===== src/rtl/z16_pkg.sv =====
// Shared Z16 decode definitions: opcode constants, immediate formats and the
// decoded-instruction record produced from a raw 16-bit instruction word.
package z16_pkg;

  localparam logic [3:0] OP_ALU_MAX = 4'h8;
  localparam logic [3:0] OP_ADDI    = 4'h9;
  localparam logic [3:0] OP_LOAD    = 4'hA;
  localparam logic [3:0] OP_STORE   = 4'hB;

  typedef enum logic [1:0] {
    NONE,
    I8,
    L4,
    S4
  } imm_fmt_e;

  // imm8 is already sign-extended to 8 bits; the stage widens it to DATA_W.
  typedef struct packed {
    logic [3:0] opcode;
    logic [3:0] rd;
    logic [3:0] rs1;
    logic [3:0] rs2;
    logic [7:0] imm8;
    logic       rd_we;
    logic       mem_we;
    logic [3:0] alu_ctrl;
    logic       use_rs1;
    logic       use_rs2;
  } dec_instr_t;

  function automatic imm_fmt_e imm_fmt(input logic [3:0] op);
    case (op)
      OP_ADDI:  return I8;
      OP_LOAD:  return L4;
      OP_STORE: return S4;
      default:  return NONE;
    endcase
  endfunction

  function automatic dec_instr_t decode(input logic [15:0] instr);
    dec_instr_t d;
    logic [3:0] op;
    op         = instr[3:0];
    d          = '0;
    d.opcode   = op;
    d.rd       = instr[7:4];
    d.rs2      = instr[15:12];
    d.rs1      = (op == OP_ADDI) ? instr[7:4] : instr[11:8];
    case (imm_fmt(op))
      I8:      d.imm8 = instr[15:8];
      L4:      d.imm8 = {{4{instr[15]}}, instr[15:12]};
      S4:      d.imm8 = {{4{instr[7]}}, instr[7:4]};
      default: d.imm8 = '0;
    endcase
    d.rd_we    = (op <= OP_LOAD);
    d.mem_we   = (op == OP_STORE);
    d.alu_ctrl = (op <= OP_ALU_MAX) ? op : 4'h0;
    d.use_rs1  = (op <= OP_STORE);
    d.use_rs2  = (op <= OP_ALU_MAX) || (op == OP_STORE);
    return d;
  endfunction

endpackage


===== src/rtl/z16_scoreboard.sv =====
// Pending-write scoreboard: one bit per register, set on issue, cleared on
// writeback, plus the hazard lookup for an incoming instruction.
module z16_scoreboard
  import z16_pkg::*;
#(
  parameter int NREG = 16
) (
  input  logic       i_clk,
  input  logic       i_rst,
  input  logic       i_set_en,
  input  logic [3:0] i_set_addr,
  input  logic       i_clr_en,
  input  logic [3:0] i_clr_addr,
  input  logic       i_inflight_en,
  input  logic [3:0] i_inflight_addr,
  input  logic [3:0] i_rs1_addr,
  input  logic       i_rs1_use,
  input  logic [3:0] i_rs2_addr,
  input  logic       i_rs2_use,
  input  logic [3:0] i_rd_addr,
  input  logic       i_rd_use,
  output logic       o_busy
);

  logic [NREG-1:0] pending_q;
  logic [NREG-1:0] pending_d;

  // Clear first, then set, so an issue and a retire to the same register
  // leave the bit set (the new writer is still outstanding).
  always_comb begin
    pending_d = pending_q;
    if (i_clr_en) pending_d[i_clr_addr] = 1'b0;
    if (i_set_en) pending_d[i_set_addr] = 1'b1;
  end

  // NOTE: sequential state uses non-blocking assignments so every flop
  // samples the pre-edge values regardless of statement order.
  always_ff @(posedge i_clk or posedge i_rst) begin
    if (i_rst) pending_q <= '0;
    else       pending_q <= pending_d;
  end

  function automatic logic reg_busy(input logic [3:0] a);
    return pending_q[a] || (i_inflight_en && (a == i_inflight_addr));
  endfunction

  assign o_busy = (i_rs1_use && reg_busy(i_rs1_addr)) ||
                  (i_rs2_use && reg_busy(i_rs2_addr)) ||
                  (i_rd_use  && reg_busy(i_rd_addr));

endmodule


===== src/rtl/z16_decode_stage.sv =====
// Z16 decode pipeline stage with valid/ready handshakes. Define
// Z16_SCOREBOARD_EN to add the pending-write scoreboard, hazard stalls and stall counter.
module z16_decode_stage
  import z16_pkg::*;
#(
  parameter int DATA_W = 16,
  parameter int NREG   = 16
) (
  input  logic              i_clk,
  input  logic              i_rst,
  input  logic [15:0]       i_instr,
  input  logic              i_valid,
  output logic              o_ready,
  output logic              o_valid,
  input  logic              i_ready,
  output logic [3:0]        o_opcode,
  output logic [3:0]        o_rd_addr,
  output logic [3:0]        o_rs1_addr,
  output logic [3:0]        o_rs2_addr,
  output logic [DATA_W-1:0] o_imm,
  output logic              o_rd_we,
  output logic              o_mem_we,
  output logic [3:0]        o_alu_ctrl,
  input  logic              i_flush,
  input  logic              i_wb_we,
  input  logic [3:0]        i_wb_addr,
  output logic [15:0]       o_stall_cnt
);

  dec_instr_t        dec;
  logic              hazard;
  logic              accept;
  logic              valid_q, valid_d;
  logic [3:0]        opcode_q, rd_q, rs1_q, rs2_q, alu_ctrl_q;
  logic [DATA_W-1:0] imm_q, imm_d;
  logic              rd_we_q, mem_we_q;

  assign dec     = decode(i_instr);
  assign imm_d   = {{(DATA_W-8){dec.imm8[7]}}, dec.imm8};
  assign o_ready = !i_flush && (!valid_q || i_ready) && !hazard;
  assign accept  = i_valid && o_ready;

  // A flush or a consumed hold empties the stage unless a new word arrives.
  always_comb begin
    valid_d = valid_q;
    if (accept)                valid_d = 1'b1;
    else if (i_flush || i_ready) valid_d = 1'b0;
  end

  always_ff @(posedge i_clk or posedge i_rst) begin
    if (i_rst) begin
      valid_q    <= 1'b0;
      opcode_q   <= '0;
      rd_q       <= '0;
      rs1_q      <= '0;
      rs2_q      <= '0;
      imm_q      <= '0;
      rd_we_q    <= 1'b0;
      mem_we_q   <= 1'b0;
      alu_ctrl_q <= '0;
    end else begin
      valid_q <= valid_d;
      if (accept) begin
        opcode_q   <= dec.opcode;
        rd_q       <= dec.rd;
        rs1_q      <= dec.rs1;
        rs2_q      <= dec.rs2;
        imm_q      <= imm_d;
        rd_we_q    <= dec.rd_we;
        mem_we_q   <= dec.mem_we;
        alu_ctrl_q <= dec.alu_ctrl;
      end
    end
  end

`ifdef Z16_SCOREBOARD_EN
  logic        busy;
  logic        issue;
  logic [15:0] stall_q, stall_d;

  assign issue  = valid_q && i_ready && rd_we_q;
  assign hazard = i_valid && busy;

  z16_scoreboard #(.NREG(NREG)) u_scoreboard (
    .i_clk           (i_clk),
    .i_rst           (i_rst),
    .i_set_en        (issue),
    .i_set_addr      (rd_q),
    .i_clr_en        (i_wb_we),
    .i_clr_addr      (i_wb_addr),
    .i_inflight_en   (valid_q && rd_we_q),
    .i_inflight_addr (rd_q),
    .i_rs1_addr      (dec.rs1),
    .i_rs1_use       (dec.use_rs1),
    .i_rs2_addr      (dec.rs2),
    .i_rs2_use       (dec.use_rs2),
    .i_rd_addr       (dec.rd),
    .i_rd_use        (dec.rd_we),
    .o_busy          (busy)
  );

  always_comb begin
    stall_d = stall_q;
    if (hazard && (stall_q != 16'hFFFF)) stall_d = stall_q + 16'd1;
  end

  always_ff @(posedge i_clk or posedge i_rst) begin
    if (i_rst) stall_q <= '0;
    else       stall_q <= stall_d;
  end

  assign o_stall_cnt = stall_q;
`else
  logic            unused_sb;
  logic [NREG-1:0] unused_regs;

  assign hazard      = 1'b0;
  assign o_stall_cnt = '0;
  assign unused_sb   = ^{i_wb_we, i_wb_addr, dec.use_rs1, dec.use_rs2};
  assign unused_regs = '0;
`endif

  assign o_valid    = valid_q;
  assign o_opcode   = opcode_q;
  assign o_rd_addr  = rd_q;
  assign o_rs1_addr = rs1_q;
  assign o_rs2_addr = rs2_q;
  assign o_imm      = imm_q;
  assign o_rd_we    = rd_we_q;
  assign o_mem_we   = mem_we_q;
  assign o_alu_ctrl = alu_ctrl_q;

endmodule


===== config.mk =====
export PLATFORM = asap7
export DESIGN_NAME = z16_decode_stage
export DESIGN_NICKNAME = d
export VERILOG_FILES = /design/src/rtl/z16_pkg.sv /design/src/rtl/z16_scoreboard.sv /design/src/rtl/z16_decode_stage.sv
export SDC_FILE = /design/constraint.sdc
export NUM_CORES = 1
export LEC_CHECK = 0
export BUFFER_PORTS_ARGS = -buffer_cell BUFx2_ASAP7_75t_R
export CELL_PAD_IN_SITES_DETAIL_PLACEMENT = 1
export CELL_PAD_IN_SITES_GLOBAL_PLACEMENT = 1
export CORE_MARGIN = 0.5
export CORE_UTILIZATION = 42
export CORNER = BC
export CTS_BUF_LIST = BUFx2_ASAP7_75t_R BUFx4_ASAP7_75t_R BUFx8_ASAP7_75t_R
export DETAILED_ROUTE_END_ITERATION = 10
export HOLD_SLACK_MARGIN = 8.0
export PLACE_DENSITY_LB_ADDON = 0.1
export SYNTH_ARGS = -nofsm -noshare
export SYNTH_HDL_FRONTEND = slang
export SYNTH_SLANG_ARGS = --single-unit

===== constraint.sdc =====
# times in ps, capacitances in fF
create_clock -name i_clk -period 239 [get_ports i_clk]
set_input_delay 23.9 -clock i_clk [delete_from_list [all_inputs] [get_ports i_clk]]
set_output_delay 23.9 -clock i_clk [all_outputs]
set_load 2 [all_outputs]

==> results.toml, run 1 <==
[status]
status = "complete, no violations"

[layout]
seqCellArea_um2 = 11.8
antenna_cells = 0
multiInputGateArea_um2 = 9.26
area_growth_pct = 24.5
layout-drive-gt1-share_pct = 45.4
nets = 305
stdcell_area_um2 = 32.1
fillers = 467

[synthesis]
yosysSeqAreaShare_pct = 45.6
yosys.area.top_type = "DFFASRHQNx1"
synthAdderAreaFrac_pct = 0
syn_area_per_cell_um2 = 0.135
synth_top_area_share_pct = 45.6
synth_simple_gate_area_share_pct = 13.9
synth-compound-area-share_pct = 22.0
syn-cell-area_um2 = 25.8
synth_xor_area_share_pct = 0
yosysUniqueCellTypes = 27
synth_common_cells = "INVx1 (37), DFFASRHQNx1 (31), OA21x2 (31)"
async_flop_share_pct = 100
synth_seq_cells = 31
synth_most_common_cell = "INVx1"
synth_comb_area_leader = "compound AO/OA/AOI/OAI gates"
synthTopCellsByArea = "DFFASRHQNx1 (46%), OA21x2 (12%), BUFx2 (7.6%)"
synthCells = 191
yosys_warnings = 1
synthFlopType = "DFFASRHQNx1"

[sta]
period_minus_slack_ps = 182
setup_viol = 0
setup_slack_ps = 56.6
tns_ps = 0
slew_viol_final = 0
fin_crit_sh_pct = 76.3
max_freq_mhz = 5480
hold_viol = 0
rsz0062_at_grt = "no"
max_slew_margin_pct = 74.3
fin_worst_skew_ps = 2.91
worst_pin_slew_ps = 82.3

[place]
post-place-ws_ps = 71.4
gp_congestion = 0.496
port_buffers = 60
postPlaceCellArea_um2 = 30.9
dp_hpwl_um = 385

[critical_path]
crit_type = "reg -> reg"
cpPeakStageDelay_ps = 54
cp_max_fo = 38
reg2reg_to = "o_rs2_addr[2]"
worstPathArrival_ps = 216
crit_path_start_kind = "register"
reg2reg_slack_ps = 57
reg2reg_depth = 5
r2r-start = "o_valid"
crit_family = "simple AND/OR/NAND/NOR gates"
path_buf_inv = 1
crit_chain = "NOR2x2, OR3x2, BUFx6f, OR2x4, OA21x2"
cp_data_required_time_ps = 273
crit_slowest_cell = "DFFASRHQNx1"
critPathCaptureType = "register"

[worst_hold_path]
holdPathEnd = "o_opcode[3]"
min_path_cells = 2
hold_path.startpoint = "i_instr[3]"
hp-class = "in -> reg"

[clock_network]
cts_buffers = 5
cts_resized = 0
htree_levels = 2
cts_root_buffer = "BUFx2"
cts_sinks = 31
clockBufferDepth = 2
path_clk_slew_ps = 21
cts_hold_buffers = 8
clk_latency_ps = 37
cts_setup_buffers = 0
cts_tree = "built"

[floorplan]
coreArea_um2 = 58.8
die_y_um = 8.83
pin_count = 82
rows = 28
die_w_um = 8.83
die-area_um2 = 78.0
floorplan.initialDensity_pct = 43.8

[route]
wl_um = 532
firstDrtPassIters = 3
wire_per_inst_um = 1.58
vias = 1867
drc = 0
drt-initial-drc-count = 38
ant_nets = 0
viasPerCell = 5.56

[global_routing]
grt_max_degree = 39
grt-ovfl-total = 0
grt_pass1_wl_um = 847
grt_pass1_vias = 1898
track_usage_pct = 8.80

[pwr]
power_density_mw_per_mm2 = 15600
leakage_nw = 14.7
power_mw = 0.501
peakVddDrop_uv = 2340

[job]
maxCapViolCount = 0
-- flip-flops by register name, summed over array words and instances (netlist names) --
signal	flops
o_rs2_addr	4
o_rs1_addr	4
o_opcode	4
o_rd_we	1
o_rd_addr	4
o_valid	1
o_alu_ctrl	4
o_imm	8
o_mem_we	1
-- stage by stage --
stage                     utilization, %  cells  hold slack (ps)
after floorplan                        -    236             28.8
after global placement              52.6    320             39.1
after detailed placement            52.6    320             39.5
after CTS                           54.6    336             11.9
after global routing                54.6    336             9.99
final                               54.6    336             12.0
-- cell usage in the layout, fill, tap and decap left out, types with 2 or more instances in the layout --
master	synthesis	routed
OR2x4	3	3
INVx1	37	37
BUFx2	27	75
NOR2x1	2	2
NOR2x2	2	2
OA21x2	31	31
OR4x1	4	4
AO221x2	5	5
TIEHIx1	1	31
AOI21x1	4	4
DFFASRHQNx1	31	31
TIELOx1	1	16
AO21x1	6	6
AND3x1	2	2
NAND2x1	15	15
AND2x2	3	3
AND4x1	3	3
-- kinds of logic after synthesis --
logic type,count (synthesis)
compound gates,51
buf+inv,71
flops,31
other cells,2
simple gates,36
-- cell type report --
cell class	count	share of cell area, %
flip-flops and latches	31	36.6
multi-input cells	87	28.9
repair buffers	70	16.2
tie cells	47	6.41
well taps	56	5.09
inverters	37	5.05
clock buffers	7	1.59
clock inverters	1	0.182
-- where the power goes --
group          internal, mW  switching (mW)  total [mW]
clock network        0.0401          0.0655       0.106
logic                0.0850          0.0917       0.177
registers             0.203          0.0163       0.219
-- how the worst max path moves through the flow --
stage / start / end / slack (ps) / cells past startpoint
after CTS: o_valid / o_imm[7] / 68 / 5
after global routing: o_valid / o_imm[7] / 64 / 5
final: o_valid / o_rs2_addr[2] / 57 / 5
after global placement: o_valid / o_imm[4] / 73 / 5
after floorplan: o_valid / o_rd_addr[3] / 81 / 6
after detailed placement: o_valid / o_imm[4] / 71 / 5
-- per-layer routing --
layer / vias to the layer above / track usage [%] / wire [um]
M1: 715 / - / -
M2: 994 / 18.3 / 194
M3: 106 / 17.7 / 266
M4: 52 / 2.83 / 35
M5: 0 / 4.29 / 36
M6: 0 / 0 / 0
M7: - / 0 / 0
-- worst reg2reg max path, stage delays in order, from the launching register on --
cell	delay, ps
DFFASRHQNx1	54
NOR2x2	16
OR3x2	27
BUFx6f	20
OR2x4	50
OA21x2	13
Note: power is estimated with default switching activity, not from simulation.
==> run 2: changes to the inputs <==
- CORE_UTILIZATION: 42 -> 39
- clock period: 239 -> 180 ps (I/O delays scaled with it)
==> run 2 against run 1 <==
  * Sequential power rose by 32%
  * Cell area rose by 3.0%
  * Hold slack got worse by 2.4 ps
  * Via count rose by 1.8%
  * Die area rose by 6.8%
  * Non-clock buffer count rose by 9
  * Maximum frequency rose by 8.9%
  * Largest cell class unchanged
==> results.toml, run 2 (same netlist as run 1, synthesis figures left out) <==
[status]
status = "complete, no violations"

[pwr]
peakVddDrop_uv = 3830
switchingPower_mw = 0.228
p_sw_share_pct = 32.2
power_mw = 0.707
p_seq_share_pct = 41.0
power_density_mw_per_mm2 = 21400
intPower_mw = 0.479
p_clk_share_pct = 25.4
pwr-share-comb_pct = 33.5
leakage_nw = 15.4

[sta]
setup_viol = 0
period_minus_slack_ps = 168
fin_worst_skew_ps = 2.41
slew_viol_final = 0
rsz0062_at_grt = "no"
max_slew_margin_pct = 76.1
hold_viol = 0
tns_ps = 0
max_freq_mhz = 5970
setup_slack_ps = 12.5
fin_crit_sh_pct = 93.1
worst_pin_slew_ps = 76.5

[place]
gp_congestion = 0.500
port_buffers = 60
post-place-ws_ps = 18.3
dp_hpwl_um = 362
placed_cells = 323

[clock_network]
cts_root_buffer = "BUFx2"
htree_levels = 2
cts_setup_buffers = 0
cts_tree = "built"
path_clk_slew_ps = 21
cts_buffers = 5
cts_resized = 0
clockBufferDepth = 2
clk_latency_ps = 36
cts_sinks = 31
cts_hold_buffers = 13

[floorplan]
rows = 29
die-area_um2 = 83.3
coreArea_um2 = 63.0
pin_count = 82
floorplan.initialDensity_pct = 40.9
die_y_um = 9.13
die_w_um = 9.13

[route]
drt-initial-drc-count = 66
drc = 0
firstDrtPassIters = 4
wl_um = 497
viasPerCell = 5.48
ant_nets = 0
vias = 1901
wire_per_inst_um = 1.43

[global_routing]
grt_max_degree = 32
grt-ovfl-total = 0
track_usage_pct = 7.83
grt_pass1_wl_um = 857
grt_pass1_vias = 1943

[critical_path]
crit_path_start_kind = "register"
crit_chain = "NOR2x2, OR3x2, BUFx3, AO221x2, OA21x2"
crit_slowest_cell = "DFFASRHQNx1"
cp_max_fo = 15
crit_type = "reg -> reg"
worstPathArrival_ps = 201
critPathCaptureType = "register"
cpPeakStageDelay_ps = 53
path_buf_inv = 1
crit_family = "flip-flops"
cp_data_required_time_ps = 213

[layout]
nets = 314
antenna_cells = 0
final_cell_mix = "BUFx2 (82), INVx1 (37), OA21x2 (31), DFFASRHQNx1 (31), TIEHIx1 (31)"
largest_reg_flops = 8
finalNonFillerCells = 347
area_growth_pct = 28.2
final_common_cell = "BUFx2"
layout-drive-gt1-share_pct = 47.1
fillers = 507

[job]
maxCapViolCount = 0

[worst_hold_path]
hp-class = "in -> reg"
-- run 2: cell count changes in the layout (fill, tap and decap cells not counted), sizes merged --
cell	delta
BUF	+10
INV	-1
-- run 2: worst paths after layout --
kind                          startpoint             to  slack [ps]  depth (start not counted)
min in group asynchronous          i_rst  o_rs2_addr[3]          13                          4
hold / removal                   i_flush        o_valid          10                          4
hold reg to reg            o_alu_ctrl[1]  o_alu_ctrl[1]          39                          1
setup reg to reg                 o_valid       o_imm[3]          12                          5
max in group asynchronous          i_rst       o_imm[0]         143                          4
setup / recovery                 o_valid       o_imm[3]          12                          5
-- run 2: layer usage --
metal,wire (um),vias up,track usage [%]
M1,-,733,-
M2,196,1003,17.1
M3,235,118,15.1
M4,41,47,3.17
M5,24,0,3.15
M6,0,0,0
M7,0,-,0
-- run 2: final cells by class --
| class | instances | area (um^2) | area share [%] |
|---|---|---|---|
| clock buffer | 8 | 0.787 | 2.38 |
| inverter | 37 | 1.62 | 4.90 |
| multi-input combinational | 87 | 9.26 | 28.0 |
| sequential | 31 | 11.8 | 35.6 |
| tap | 58 | 1.69 | 5.12 |
| tie | 47 | 2.06 | 6.23 |
| timing repair buffer | 79 | 5.86 | 17.7 |
-- run 2: power groups by stage --
stage          registers, mW  logic (mW)  clock network [mW]
5_1_grt                0.292       0.251               0.189
6_report               0.290       0.237               0.180
2_1_floorplan          0.295       0.177                   0
3_3_place_gp           0.297       0.230                   0
4_1_cts                0.290       0.238               0.183
3_5_place_dp           0.297       0.231                   0
-- run 2: worst min-delay path, stage by stage --
cell    delay, ps
BUFx2          12
INVx1           6
OA21x2         12
BUFx2          12
-- run 2: through the flow --
stage	hold slack, ps	cell area, um^2	utilization (%)
floorplan	22.9	27.7	-
global placement	36.7	31.1	49.3
detailed placement	36.9	31.1	49.3
CTS	8.03	32.8	52.1
global route	8.11	33.0	52.4
finish	9.64	33.0	52.4
==> run 3: changes to the inputs <==
- CAP_MARGIN: unset -> 15
- RECOVER_POWER: unset -> 25
- clock period: 180 -> 170 ps (I/O delays scaled with it)
==> run 3 against run 2 <==
  * Clock skew up 0.17 ps
  * Global-route usage rose by 0.18 points
  * Clock-buffer cell count did not move
  * Flip-flop and latch count stayed put
  * Critical path type unchanged
  * Hold slack improved by 0.30 ps
  * Cell area rose by 1.5%
  * Sequential power grew 6%
==> results.toml, run 3 (same netlist as run 1, synthesis figures left out) <==
[critical_path]
reg2reg_slack_ps = 3
worstPathArrival_ps = 190
critPathCaptureType = "register"
crit_path_start_kind = "register"
reg2reg_to = "o_rd_addr[1]"
cp_data_required_time_ps = 193
reg2reg_depth = 5
crit_type = "reg -> reg"
r2r-start = "o_valid"
cp_max_fo = 24

[sta]
hold_viol = 0
max_freq_mhz = 5980
whs_ps = 9.94
period_minus_slack_ps = 167
fin_worst_skew_ps = 2.58
worst_pin_slew_ps = 110
max_slew_margin_pct = 65.7
fin_crit_sh_pct = 98.3
rsz0062_at_grt = "no"
tns_ps = 0
setup_viol = 0
slew_viol_final = 0

[layout]
nets = 319
final_cell_mix = "BUFx2 (87), INVx1 (37), OA21x2 (31), DFFASRHQNx1 (31), TIEHIx1 (31)"
layout-drive-gt1-share_pct = 48.0
fillers = 519
seqCellArea_um2 = 11.8
area_growth_pct = 30.1
antenna_cells = 0
multiInputGateArea_um2 = 9.26
final_common_cell = "BUFx2"
largest_reg_flops = 8

[route]
wl_m4_um = 35
drc = 0
ant_nets = 0
vias = 1934
wire_per_inst_um = 1.47
viasPerCell = 5.49
wl_m3_um = 251
firstDrtPassIters = 3
drt-initial-drc-count = 18
drt-m2-wl_um = 204
wl_um = 519

[floorplan]
pin_count = 82
rows = 29
die_w_um = 9.13
die-area_um2 = 83.3
floorplan.initialDensity_pct = 40.9
coreArea_um2 = 63.0
die_y_um = 9.13

[clock_network]
htree_levels = 2
path_clk_slew_ps = 21
clockBufferDepth = 2
clk_latency_ps = 36
cts_buffers = 5
cts_root_buffer = "BUFx2"
cts_sinks = 31
cts_tree = "built"

[pwr]
power_density_mw_per_mm2 = 22500
peakVddDrop_uv = 5230
leakage_nw = 15.8

[worst_hold_path]
holdPathEnd = "o_imm[2]"
hp-class = "in -> reg"
hold_path.startpoint = "i_instr[14]"
min_path_cells = 3

[global_routing]
grt_max_degree = 32
grt_pass1_wl_um = 876
grt_pass1_vias = 2027
grt-ovfl-total = 0
track_usage_pct = 8.01

[place]
dp_hpwl_um = 378
port_buffers = 60
gp_congestion = 0.500

[job]
maxCapViolCount = 0

[status]
status = "complete, no violations"
run 3: where the power goes:
part | total, mW | internal [mW] | switching, mW
logic | 0.255 | 0.126 | 0.129
clock network | 0.190 | 0.0995 | 0.0908
registers | 0.308 | 0.285 | 0.0225
run 3: area by class of cell:
cell class | instances | area share, %
timing repair buffer | 84 | 18.9
clock buffer | 8 | 2.35
tap | 58 | 5.05
sequential | 31 | 35.1
inverter | 37 | 4.83
multi-input combinational | 87 | 27.6
tie | 47 | 6.14
run 3: through the flow:
step / setup slack, ps / util, % / power (mW) / std cells / cell area [um^2]
4_1_cts: 5.80 / 52.9 / 0.759 / 350 / 33.3
3_5_place_dp: 9.66 / 49.5 / 0.561 / 324 / 31.2
3_3_place_gp: 9.81 / 49.5 / 0.559 / 324 / 31.2
6_report: 2.84 / 53.2 / 0.753 / 352 / 33.5
5_1_grt: 0.0257 / 53.2 / 0.783 / 352 / 33.5
2_1_floorplan: 11.9 / - / 0.500 / 236 / 27.7
run 3: worst max-delay path, stage by stage (launching register included):
cell         delay [ps]
DFFASRHQNx1          53
NOR2x2               15
OR3x2                29
BUFx10               23
NAND2x1              11
OA21x2               16
run 3: worst max-delay path by stage:
stage	start	to	slack, ps
after floorplan	o_valid	o_rd_addr[3]	12
after global placement	o_valid	o_rd_addr[1]	10
after detailed placement	o_valid	o_imm[2]	10
after CTS	o_valid	o_rd_addr[1]	6
after global routing	o_valid	o_rd_addr[1]	0.03
final	o_valid	o_rd_addr[1]	3
run 3: repair_timing:
item | CTS | global route
resized for setup | 0 | 1
hold buffers | 18 | 2
hold endpoints to repair | 40 | 2
setup buffers | 0 | 0
setup endpoints to repair | 0 | 1
run 3: routing by layer:
layer / part of all wire [%] / global-route usage (%) / vias up
M1: - / - / 743
M2: 39 / 16.8 / 1037
M3: 48 / 16.0 / 104
M4: 6.7 / 2.98 / 50
M5: 5.0 / 3.30 / 0
M6: 0 / 0 / 0
M7: 0 / 0 / -
